**config.mk**
```make
export PLATFORM = ihp-sg13g2
export DESIGN_NAME = hamming_rx_scheduler
export DESIGN_NICKNAME = d
export VERILOG_FILES = /design/src/rtl/hamming_rx_scheduler.sv
export SDC_FILE = /design/constraint.sdc
export NUM_CORES = 1
export LEC_CHECK = 0
export BUFFER_PORTS_ARGS = -buffer_cell sg13g2_buf_2
export CORE_MARGIN = 35
export CORE_UTILIZATION = 45
export CTS_CLUSTER_DIAMETER = 30
export DETAILED_ROUTE_END_ITERATION = 12
export GPL_ROUTABILITY_DRIVEN = 0
export PLACE_DENSITY_LB_ADDON = 0.15
export SYNTH_ARGS = -nofsm -noshare
export SYNTH_HDL_FRONTEND = slang
export SYNTH_SLANG_ARGS = --single-unit
```
**constraint.sdc**
```tcl
create_clock -name clk -period 2.2 [get_ports clk]
set_input_delay 0.11 -clock clk [delete_from_list [all_inputs] [get_ports clk]]
set_output_delay 0.11 -clock clk [all_outputs]
set_load 0.03 [all_outputs]
```
**src/rtl/hamming_rx_scheduler.sv**
```systemverilog
// Round-robin arbiter feeding one serial Hamming(7,4) decoder from two lanes.
// Shifts the granted codeword LSB-first, waits for the result or a timeout.
module hamming_rx_scheduler #(
    parameter int TIMEOUT = 15
) (
    input  logic       clk,
    input  logic       rst,
    input  logic [1:0] req,
    input  logic [6:0] cw0,
    input  logic [6:0] cw1,
    output logic [1:0] ack,
    output logic [1:0] rsp_valid,
    output logic [3:0] rsp_data,
    output logic       rsp_err,
    output logic       busy,
    output logic       dec_ena,
    output logic       dec_bit,
    output logic       dec_flush,
    input  logic       dec_valid,
    input  logic [3:0] dec_data
);

    typedef enum logic [2:0] {
        S_IDLE,
        S_SHIFT,
        S_DECODE,
        S_WAIT,
        S_RESP
    } state_e;

    localparam logic [7:0] TMAX = 8'(TIMEOUT - 1);

    state_e     state_q;
    logic [6:0] cw_q;
    logic [2:0] idx_q;
    logic [7:0] timer_q;
    logic       g_q;
    logic       last_q;
    logic [3:0] data_q;
    logic       err_q;
    logic [1:0] ack_q;
    logic [1:0] rsp_valid_q;
    logic       busy_q;
    logic       dec_ena_q;
    logic       dec_bit_q;

    logic       gnt_d;
    logic [6:0] cw_d;
    logic [2:0] idx_d;

    // Round-robin lane choice: contested requests go to the lane not served last.
    always_comb begin
        gnt_d = 1'b0;
        if (req == 2'b11) begin
            gnt_d = ~last_q;
        end else begin
            gnt_d = req[1];
        end
        cw_d  = gnt_d ? cw1 : cw0;
        idx_d = idx_q + 3'd1;
    end

    // Transaction sequencer; every output is a register set on the edge entering its state.
    always_ff @(posedge clk or posedge rst) begin
        if (rst) begin
            state_q     <= S_IDLE;
            cw_q        <= '0;
            idx_q       <= '0;
            timer_q     <= '0;
            g_q         <= 1'b0;
            last_q      <= 1'b1;
            data_q      <= '0;
            err_q       <= 1'b0;
            ack_q       <= '0;
            rsp_valid_q <= '0;
            busy_q      <= 1'b0;
            dec_ena_q   <= 1'b0;
            dec_bit_q   <= 1'b0;
        end else begin
            ack_q       <= '0;
            rsp_valid_q <= '0;
            unique case (state_q)
                S_IDLE: begin
                    if (|req) begin
                        cw_q      <= cw_d;
                        g_q       <= gnt_d;
                        last_q    <= gnt_d;
                        idx_q     <= '0;
                        ack_q     <= gnt_d ? 2'b10 : 2'b01;
                        busy_q    <= 1'b1;
                        dec_ena_q <= 1'b1;
                        dec_bit_q <= cw_d[0];
                        state_q   <= S_SHIFT;
                    end
                end
                S_SHIFT: begin
                    if (idx_q == 3'd6) begin
                        dec_bit_q <= 1'b0;
                        state_q   <= S_DECODE;
                    end else begin
                        idx_q     <= idx_d;
                        dec_bit_q <= cw_q[idx_d];
                    end
                end
                S_DECODE: begin
                    timer_q   <= '0;
                    dec_ena_q <= 1'b0;
                    dec_bit_q <= 1'b0;
                    state_q   <= S_WAIT;
                end
                S_WAIT: begin
                    if (dec_valid) begin
                        data_q      <= dec_data;
                        err_q       <= 1'b0;
                        rsp_valid_q <= g_q ? 2'b10 : 2'b01;
                        state_q     <= S_RESP;
                    end else if (timer_q == TMAX) begin
                        data_q      <= '0;
                        err_q       <= 1'b1;
                        rsp_valid_q <= g_q ? 2'b10 : 2'b01;
                        state_q     <= S_RESP;
                    end else begin
                        timer_q <= timer_q + 8'd1;
                    end
                end
                S_RESP: begin
                    data_q  <= '0;
                    err_q   <= 1'b0;
                    busy_q  <= 1'b0;
                    state_q <= S_IDLE;
                end
                default: begin
                    state_q <= S_IDLE;
                end
            endcase
        end
    end

    assign ack       = ack_q;
    assign rsp_valid = rsp_valid_q;
    assign rsp_data  = data_q;
    assign rsp_err   = err_q;
    assign dec_flush = err_q;
    assign busy      = busy_q;
    assign dec_ena   = dec_ena_q;
    assign dec_bit   = dec_bit_q;

endmodule

```
==> results.md, run 1 <==
* Status: finished, final reports clean
* Layout cell share with drive strength beyond 1 at 0.205
* Drc violations at 0
* Slew headroom at 0.874
* Placed wire-length estimate at 4.87 mm
* Metal4 wire len at 15 microns
* Post-synthesis xor/xnor area fraction at 0
* Area Growth Syn to Fin at 15.3%
* Multiplexer share of the synthesized area at 0.119
* Synth warnings at 1
* Die X at 155 microns
* # hold bufs at CTS at 0
* Max clock buf depth at 2
* Mean Syn Cell Area at 18.0 sq um
* Max cap viols at 0
* Tapcell Cnt at 0
* Worst Hold Class: in -> reg
* Worst setup SP type: flop
* Critical Path AT at 1.40 ns
* Synth top area cells: dfrbpq_1, mux2_1, nor2_1
* Fin crit period at 1.29 ns
* CTS tree: built
* Global-route wire length before repair at 9.17 mm
* DR pass1 iterations at 4
* Post-synthesis sequential area ratio at 0.533
* Main synth FF type: dfrbpq_1
* Distinct cells, synth at 27
* Vias at 1330
* Initial drt markers at 64
* Yosys reg bits at 35
* Layout fillers at 379
* Final setup TNS at 0 ns
* Post-synth top area share at 0.533
* CTS H-Tree Depth at 3
* Cells after synthesis at 179
* Core area at 6710 sq um
* Initial Util at 0.480
* Final slew viol count at 0
* Post-route ant nets at 0
* CP Class: reg -> reg
* Required @ worst endpoint at 2.31 ns
* Final #Nets at 254
* Pleak at 206 nW
* CTS Buf Count at 9
* Syn Nets at 202
* Compound-cell area share of the yosys netlist at 0.122
* Metal2 WL at 3.40 mm
* Clock Latency Late Sink at 0.22 ns
* Largest family of logic cells by synthesized area: simple AND/OR/NAND/NOR gates
* Total GRT Usage at 0.0350
* Measured slew at the worst slew-check pin at 0.317 ns
* Cell taking the most area after synthesis: dfrbpq_1
* # IOs at 36
* Port Buf Inserts at 35
* Pwr dens at 608 nW/um^2
* R2R cell count at 6
* Tcrit/Tclk final at 0.587
* Fin. Hold Viols at 0
* CP Capture Type: flop
* Row count at 21
* Clock sink total at 35
* Fmax at 0.775 GHz
* Total Wirelength at 5.99 mm
* Post-CTS setup buffer count at 0
* Die ar. at 23900 sq um
* RSZ-0062 raised after global routing: false
* Maximum vdd drop at 5.25 mV
* Max-fanout violation count at 0
* Clk root buf: buf_4
* Initial antenna violation count at 0
* Final setup vio count at 0
* Metal3 wire length at 2.57 mm
* Antenna cells at 0
* Routed WL per cell at 25.6 microns
* Chip height at 155 microns
* DR vias/cell at 5.68
* Vias in the first global route at 1417
* Worst Skew at 0.00271 ns
* Top-count cell post-synth: dfrbpq_1
* Syn Std Cell Area at 3220 sq um
* Largest net degree at the start of global routing at 9
* Grt total ovfl at 0
* Hold WS at 0.0898 ns
* Crit path max fanout at 8
* Post-CTS Resized at 0
* List of most frequent post-synthesis cells: dfrbpq_1, mux2_1, nor2_1
* Post-synthesis simple-gate area fraction at 0.174
* Hold path depth at 3
* Clk pin slew, worst setup/hold paths at 0.04 ns
logic make-up (layout without fill, tap and decap cells):
| group | after synthesis | in the layout |
|---|---|---|
| compound gates | 36 | 36 |
| simple gates | 65 | 65 |
| flops | 35 | 35 |
| mux | 20 | 20 |
| buf+inv | 23 | 78 |
worst paths after layout:
check | start | slack [ns] | endpoint
hold / removal | req[1] | 0.09 | ack[1]
min in group asynchronous | rst | 0.18 | busy
setup / recovery | state_q[2] | 0.91 | idx_q[2]
max in group asynchronous | rst | 1.50 | dec_bit
setup reg to reg | state_q[2] | 0.91 | idx_q[2]
hold reg to reg | g_q | 0.28 | rsp_valid[0]
layout make-up:
cell class | count | area, sq um | share of cell area
clock buffers | 9 | 131 | 0.0352
clock inverters | 5 | 27.2 | 0.00734
flip-flops and latches | 35 | 1710 | 0.462
multi-input cells | 121 | 1340 | 0.360
inverters | 15 | 81.6 | 0.0220
repair buffers | 49 | 419 | 0.113
cells in the final DEF, fill, tap and decap left out, drive strengths merged:
| cell | Yosys | routed |
|---|---|---|
| or4 | 1 | 1 |
| or3 | 1 | 1 |
| o21ai | 10 | 10 |
| mux4 | 1 | 1 |
| nand3 | 5 | 5 |
| a21o | 7 | 7 |
| a21oi | 7 | 7 |
| nand2b | 11 | 11 |
| a221oi | 2 | 2 |
| buf | 8 | 58 |
| or2 | 2 | 2 |
| nand2 | 11 | 11 |
| nor2b | 3 | 3 |
| mux2 | 19 | 19 |
| inv | 15 | 20 |
| nor4 | 2 | 2 |
| dfrbpq | 35 | 35 |
| nor3 | 4 | 4 |
| nor2 | 17 | 17 |
| and2 | 8 | 8 |
| a22oi | 10 | 10 |
per-stage QoR:
stage | setup WS, ns | instances | util | power, mW | instance area, sq um
floorplan | 1.24 | 179 | - | 1.79 | 3220
global placement | 0.947 | 220 | 0.529 | 1.95 | 3550
detailed placement | 0.914 | 220 | 0.529 | 1.97 | 3550
CTS | 0.900 | 234 | 0.553 | 2.28 | 3710
global route | 0.806 | 234 | 0.553 | 2.39 | 3710
finish | 0.909 | 234 | 0.553 | 2.26 | 3710
registers in the layout, summed over array words and instances, names as in the netlist:
register,flops
ack,2
rsp_valid,2
rsp_data,4
dec_ena,1
timer_q,8
last_q,1
idx_q,3
busy,1
dec_bit,1
cw_q,7
g_q,1
dec_flush,1
state_q,3
power by group:
part	internal [mW]	switching (mW)
Combinational	0.320	0.339
Sequential	1.18	0.115
Clock	0.156	0.146
critical path: stages (launching register included):
cell,delay (ns)
dfrbpq_1,0.20
buf_1,0.14
nor4_1,0.32
buf_1,0.28
a21oi_1,0.09
a22oi_1,0.10
inv_1,0.04
metal layers:
| metal | GRT usage | up-vias | share of wire |
|---|---|---|---|
| Metal1 | - | 749 | - |
| Metal2 | 0.0847 | 575 | 0.57 |
| Metal3 | 0.0578 | 6 | 0.43 |
| Metal4 | 0 | 0 | 0.0025 |
| Metal5 | 0 | - | 0 |
Note: power is estimated with default switching activity, not from simulation.
==> inputs of run 2 (changes only) <==
Clock period 2.2 ns to 1.2 ns, I/O delays scaled along.
==> run 2 against run 1 <==
Compared with the run above:
- core utilization up 0.30 points
- combinational power rose by 81%
- power is 84% higher
- largest cell class unchanged
- sequential power increased by 86%
- final cell count increased by 0.85%
- global-route usage barely moved
- sequential share of layout area fell by 0.25 points
- first-iteration DRC count down 3.1%
- critical endpoint is now timer_q[6]
- register-to-register slack got worse by 0.80 ns
- cell area up 0.54%
- wire length up 0.40%
==> results.md, run 2 (synthesis results as in run 1) <==
* Hold path depth at 3
* R2R cell count at 5
* Layout cell share with drive strength beyond 1 at 0.216
* Reg2reg end: timer_q[6]
* Cell count along the critical path at 5
* Chip height at 155 microns
* Fmax at 0.913 GHz
* Required @ worst endpoint at 1.31 ns
* Clock sink total at 35
* Clk pin slew, worst setup/hold paths at 0.04 ns
* Footprint of the multi-input gates at 1340 sq um
* Largest reg by FF count: timer_q
* CP Capture Type: flop
* CP Buf/Inv Count at 1
* Fin. Hold Viols at 0
* Post-CTS setup buffer count at 0
* Antenna cells at 0
* Clock network fraction of design power at 0.135
* Worst Hold Class: in -> reg
* DR pass1 iterations at 4
* Crit path max fanout at 6
* P_int at 3.04 mW
* Largest net degree at the start of global routing at 9
* Clk root buf: buf_4
* Crit path from: timer_q[1]
* Clock Latency Late Sink at 0.22 ns
* Final core occ at 0.556
* Area Growth Syn to Fin at 15.9%
* Slew headroom at 0.905
* Tapcell Cnt at 0
* Layout fillers at 381
* Final setup vio count at 0
* Final setup TNS at 0 ns
* Maximum vdd drop at 9.03 mV
* Total Wirelength at 6.01 mm
* CP max stage delay at 0.25 ns
* Final #Nets at 256
* Row count at 21
* Combinational share of power at 0.287
* Placed wire-length estimate at 4.91 mm
* # IOs at 36
* CTS Buf Count at 9
* Post-route ant nets at 0
* Total GRT Usage at 0.0350
* Vias at 1376
* Worst R2R Start: timer_q[1]
* Reg power frac at 0.578
* CP Class: reg -> reg
* Initial drt markers at 62
* Global-route wire length before repair at 9.16 mm
* Slack of the worst reg-to-reg path at 0.10 ns
* CTS tree: built
* Die ar. at 23900 sq um
* Routed WL per cell at 25.5 microns
* Initial Util at 0.480
* Pleak at 204 nW
* Grt total ovfl at 0
* Crit-path slowest cell: nor3_1
* Crit path cell chain: nand3_1 > nor3_1 > mux2_1 > a22oi_1 > inv_1
* Post-CTS Resized at 0
* CP endpoint: timer_q[6]
* Worst Skew at 0.00367 ns
* CP top delay family: simple AND/OR/NAND/NOR gates
* Die X at 155 microns
* CTS H-Tree Depth at 3
* Vias in the first global route at 1402
* # hold bufs at CTS at 0
* Final slew viol count at 0
* Max cap viols at 0
* Largest register FFs at 8
* Fin crit period at 1.10 ns
* Initial antenna violation count at 0
* Most common cell after layout, fill and taps aside: buf_2
* Measured slew at the worst slew-check pin at 0.238 ns
* RSZ-0062 raised after global routing: false
* Core area at 6710 sq um
* Max clock buf depth at 2
* Most frequent cells in the layout: buf_2, dfrbpq_1, inv_1
* Status: finished, final reports clean
* Port Buf Inserts at 35
* Net Sw Power at 1.11 mW
* DR vias/cell at 5.83
* Tcrit/Tclk final at 0.913
* Worst setup SP type: flop
* Pwr dens at 1110 nW/um^2
* Max-fanout violation count at 0
* Critical Path AT at 1.21 ns
* Net Sw Frac at 0.267
* Drc violations at 0
* FF/Latch Area at 1710 sq um
## run 2: cell types whose count changed in the layout (fill, tap and decap cells not counted)
cell	delta
buf_1	-1
buf_2	+3
## run 2: cell type report
type | count | share of cell area
repair buffers | 51 | 0.118
clock inverters | 5 | 0.00730
flip-flops and latches | 35 | 0.460
multi-input cells | 121 | 0.358
clock buffers | 9 | 0.0350
inverters | 15 | 0.0219
## run 2: tightest hold or removal path, delay by kind of cell
kind | cells | cell delay, ns
buffers and inverters | 1 | 0.06
AOI/OAI and AO/OA | 1 | 0.05
and+or+nand+nor | 1 | 0.05
## run 2: per-layer routing
metal   part of all wire  wire length, microns  global-route usage
Metal2              0.55                  3320              0.0877
Metal3              0.44                  2630              0.0556
Metal4            0.0095                    57                   0
Metal5                 0                     0                   0
## run 2: power by group through the flow
stage	logic [mW]	clock network (mW)	registers, mW
3_5_place_dp	1.20	0	2.42
5_1_grt	1.31	0.613	2.44
3_3_place_gp	1.17	0	2.40
2_1_floorplan	0.845	0	2.44
6_report	1.19	0.559	2.40
4_1_cts	1.20	0.572	2.40
## run 2: worst min-delay path by stage
stage               from           end
6_report          req[1]        ack[1]
5_1_grt           req[1]        ack[1]
4_1_cts           req[1]        ack[1]
3_5_place_dp      req[1]        ack[1]
3_3_place_gp         g_q  rsp_valid[0]
2_1_floorplan  dec_valid    timer_q[0]
## run 2: metrics by stage
step	instance area [sq um]	power, mW	setup slack (ns)	std cells	hold slack, ns
after floorplan	3220	3.28	0.243	179	0.214
after global placement	3570	3.57	0.172	222	0.265
after detailed placement	3570	3.61	0.124	222	0.271
after CTS	3730	4.18	0.118	236	0.0235
after global routing	3730	4.37	0.0406	236	0.0316
final	3730	4.15	0.105	236	0.0306
==> inputs of run 3 (changes only) <==
Settings changed: CELL_PAD_IN_SITES_DETAIL_PLACEMENT from default to 1, CELL_PAD_IN_SITES_GLOBAL_PLACEMENT from default to 2, CORE_UTILIZATION 45 to 37, HOLD_SLACK_MARGIN from default to 0.1.
==> run 3 against run 2 <==
Compared with the run above:
- worst setup slack got worse by 0.035 ns
- flip-flop and latch count unchanged
- final cell count is 3.0% higher
- sequential share of layout area down 1.3 points
- sequential power is essentially flat
- power grew 1.1%
- critical path depth grew 2
- non-clock buffer count up 7
- wire length rose by 11%
- clock-buffer cell count unchanged
- global-route usage about the same
- core utilization shrank 8.2 points
- critical endpoint unchanged
- largest power group unchanged
==> results.md, run 3 (synthesis results as in run 1) <==
* Status: finished, final reports clean
* Largest reg by FF count: timer_q
* Clock Latency Late Sink at 0.23 ns
* Initial Util at 0.397
* CP Class: in -> reg
* Post-route ant nets at 0
* Pleak at 267 nW
* Fmax at 0.885 GHz
* Port Buf Inserts at 35
* Max clock buf depth at 2
* Required @ worst endpoint at 1.31 ns
* Final setup vio count at 0
* Clk pin slew, worst setup/hold paths at 0.04 ns
* Placed wire-length estimate at 5.41 mm
* Layout cell share with drive strength beyond 1 at 0.206
* Worst Skew at 0.00195 ns
* Clock sink total at 35
* Antenna cells at 0
* Crit path cell chain: dlygate4sd3_1 > buf_2 > nand2b_1 > nor3_1 > mux2_1 > a22oi_1 > inv_1
* Most common cell after layout, fill and taps aside: buf_2
* Vias in the first global route at 1575
* Core area at 8100 sq um
* Initial drt markers at 92
* Metal4 wire len at 7 microns
* Initial antenna violation count at 0
* Die X at 163 microns
* Fin. Hold Viols at 0
* Worst setup SP type: input pin
* Metal3 wire length at 2.96 mm
* Fin crit period at 1.13 ns
* Total GRT Usage at 0.0353
* Layout fillers at 553
* DR pass1 iterations at 4
* Global-route wire length before repair at 10.2 mm
* Vias at 1394
* Most frequent cells in the layout: buf_2, dfrbpq_1, inv_1
* Tcrit/Tclk final at 0.942
* Measured slew at the worst slew-check pin at 0.236 ns
* # IOs at 36
* Final slew viol count at 0
* Largest net degree at the start of global routing at 9
* Slew headroom at 0.906
* Metal2 WL at 3.69 mm
* Die ar. at 26600 sq um
* Area Growth Syn to Fin at 19.3%
* Final setup TNS at 0 ns
* Drc violations at 0
* RSZ-0062 raised after global routing: false
* CP Capture Type: flop
* Worst Hold Class: in -> reg
* Crit path max fanout at 6
* Routed WL per cell at 27.4 microns
* Final core occ at 0.474
* Pwr dens at 1090 nW/um^2
* Final #Nets at 263
* Largest register FFs at 8
* CTS H-Tree Depth at 3
* Tapcell Cnt at 0
* Crit-path slowest cell: dlygate4sd3_1
* Max-fanout violation count at 0
* Clk root buf: buf_4
* Grt total ovfl at 0
* DR vias/cell at 5.74
* Total Wirelength at 6.65 mm
* Row count at 23
* CTS Buf Count at 9
* CP max stage delay at 0.36 ns
* Max layer used: Metal4
* Critical Path AT at 1.24 ns
* CTS tree: built
* Chip height at 163 microns
* Maximum vdd drop at 5.66 mV
* Max cap viols at 0
-- run 3: cell types whose count changed in the layout (fill, tap and decap cells not counted) --
| cell | previous run | this run |
|---|---|---|
| buf_1 | 13 | 15 |
| buf_4 | 9 | 10 |
| buf_2 | 38 | 36 |
| dlygate4sd3_1 | 0 | 6 |
-- run 3: final timing paths --
check | from | end | slack, ns | cells after the start
setup / recovery | dec_valid | timer_q[6] | 0.07 | 7
hold / removal | cw0[1] | cw_q[1] | 0.11 | 3
setup reg to reg | timer_q[1] | timer_q[6] | 0.09 | 5
hold reg to reg | g_q | rsp_valid[0] | 0.28 | 1
max in group asynchronous | rst | cw_q[6] | 0.65 | 4
min in group asynchronous | rst | rsp_data[2] | 0.12 | 2
-- run 3: critical path, delay by kind of cell --
kind / cells / cell delay [ns]
AOI/OAI and AO/OA: 1 / 0.08
buffers and inverters: 3 / 0.50
and+or+nand+nor: 2 / 0.39
muxes: 1 / 0.21
-- run 3: per-layer routing --
metal / vias up / GRT usage
Metal1: 771 / -
Metal2: 621 / 0.0867
Metal3: 2 / 0.0576
Metal4: 0 / 0
Metal5: - / 0
-- run 3: area by class of cell --
type | instances | area [sq um] | area share
clock buffer | 9 | 131 | 0.0340
clock inverter | 5 | 27.2 | 0.00709
inverter | 15 | 81.6 | 0.0213
multi-input combinational | 121 | 1340 | 0.348
sequential | 35 | 1710 | 0.447
timing repair buffer | 58 | 548 | 0.143
-- run 3: through the flow --
stage | hold slack, ns | instance area (sq um) | power (mW) | std cells | setup slack, ns
floorplan | 0.214 | 3220 | 3.28 | 179 | 0.243
finish | 0.109 | 3840 | 4.19 | 243 | 0.0697
global route | 0.102 | 3840 | 4.43 | 243 | 0.00434
detailed placement | 0.268 | 3580 | 3.66 | 223 | 0.0913
CTS | 0.106 | 3820 | 4.23 | 242 | 0.0655
global placement | 0.257 | 3580 | 3.59 | 223 | 0.142
-- run 3: timing repair --
| action | CTS | global route |
|---|---|---|
| hold buffers | 5 | 1 |
| setup buffers | 0 | 0 |
| setup endpoints to repair | 0 | 0 |
| gates resized for setup | 0 | 0 |
| hold endpoints to repair | 5 | 1 |
-- run 3: where the power goes --
part	switching, mW	internal [mW]	total (mW)
combinational	0.618	0.606	1.22
clock	0.276	0.287	0.563
sequential	0.246	2.16	2.41
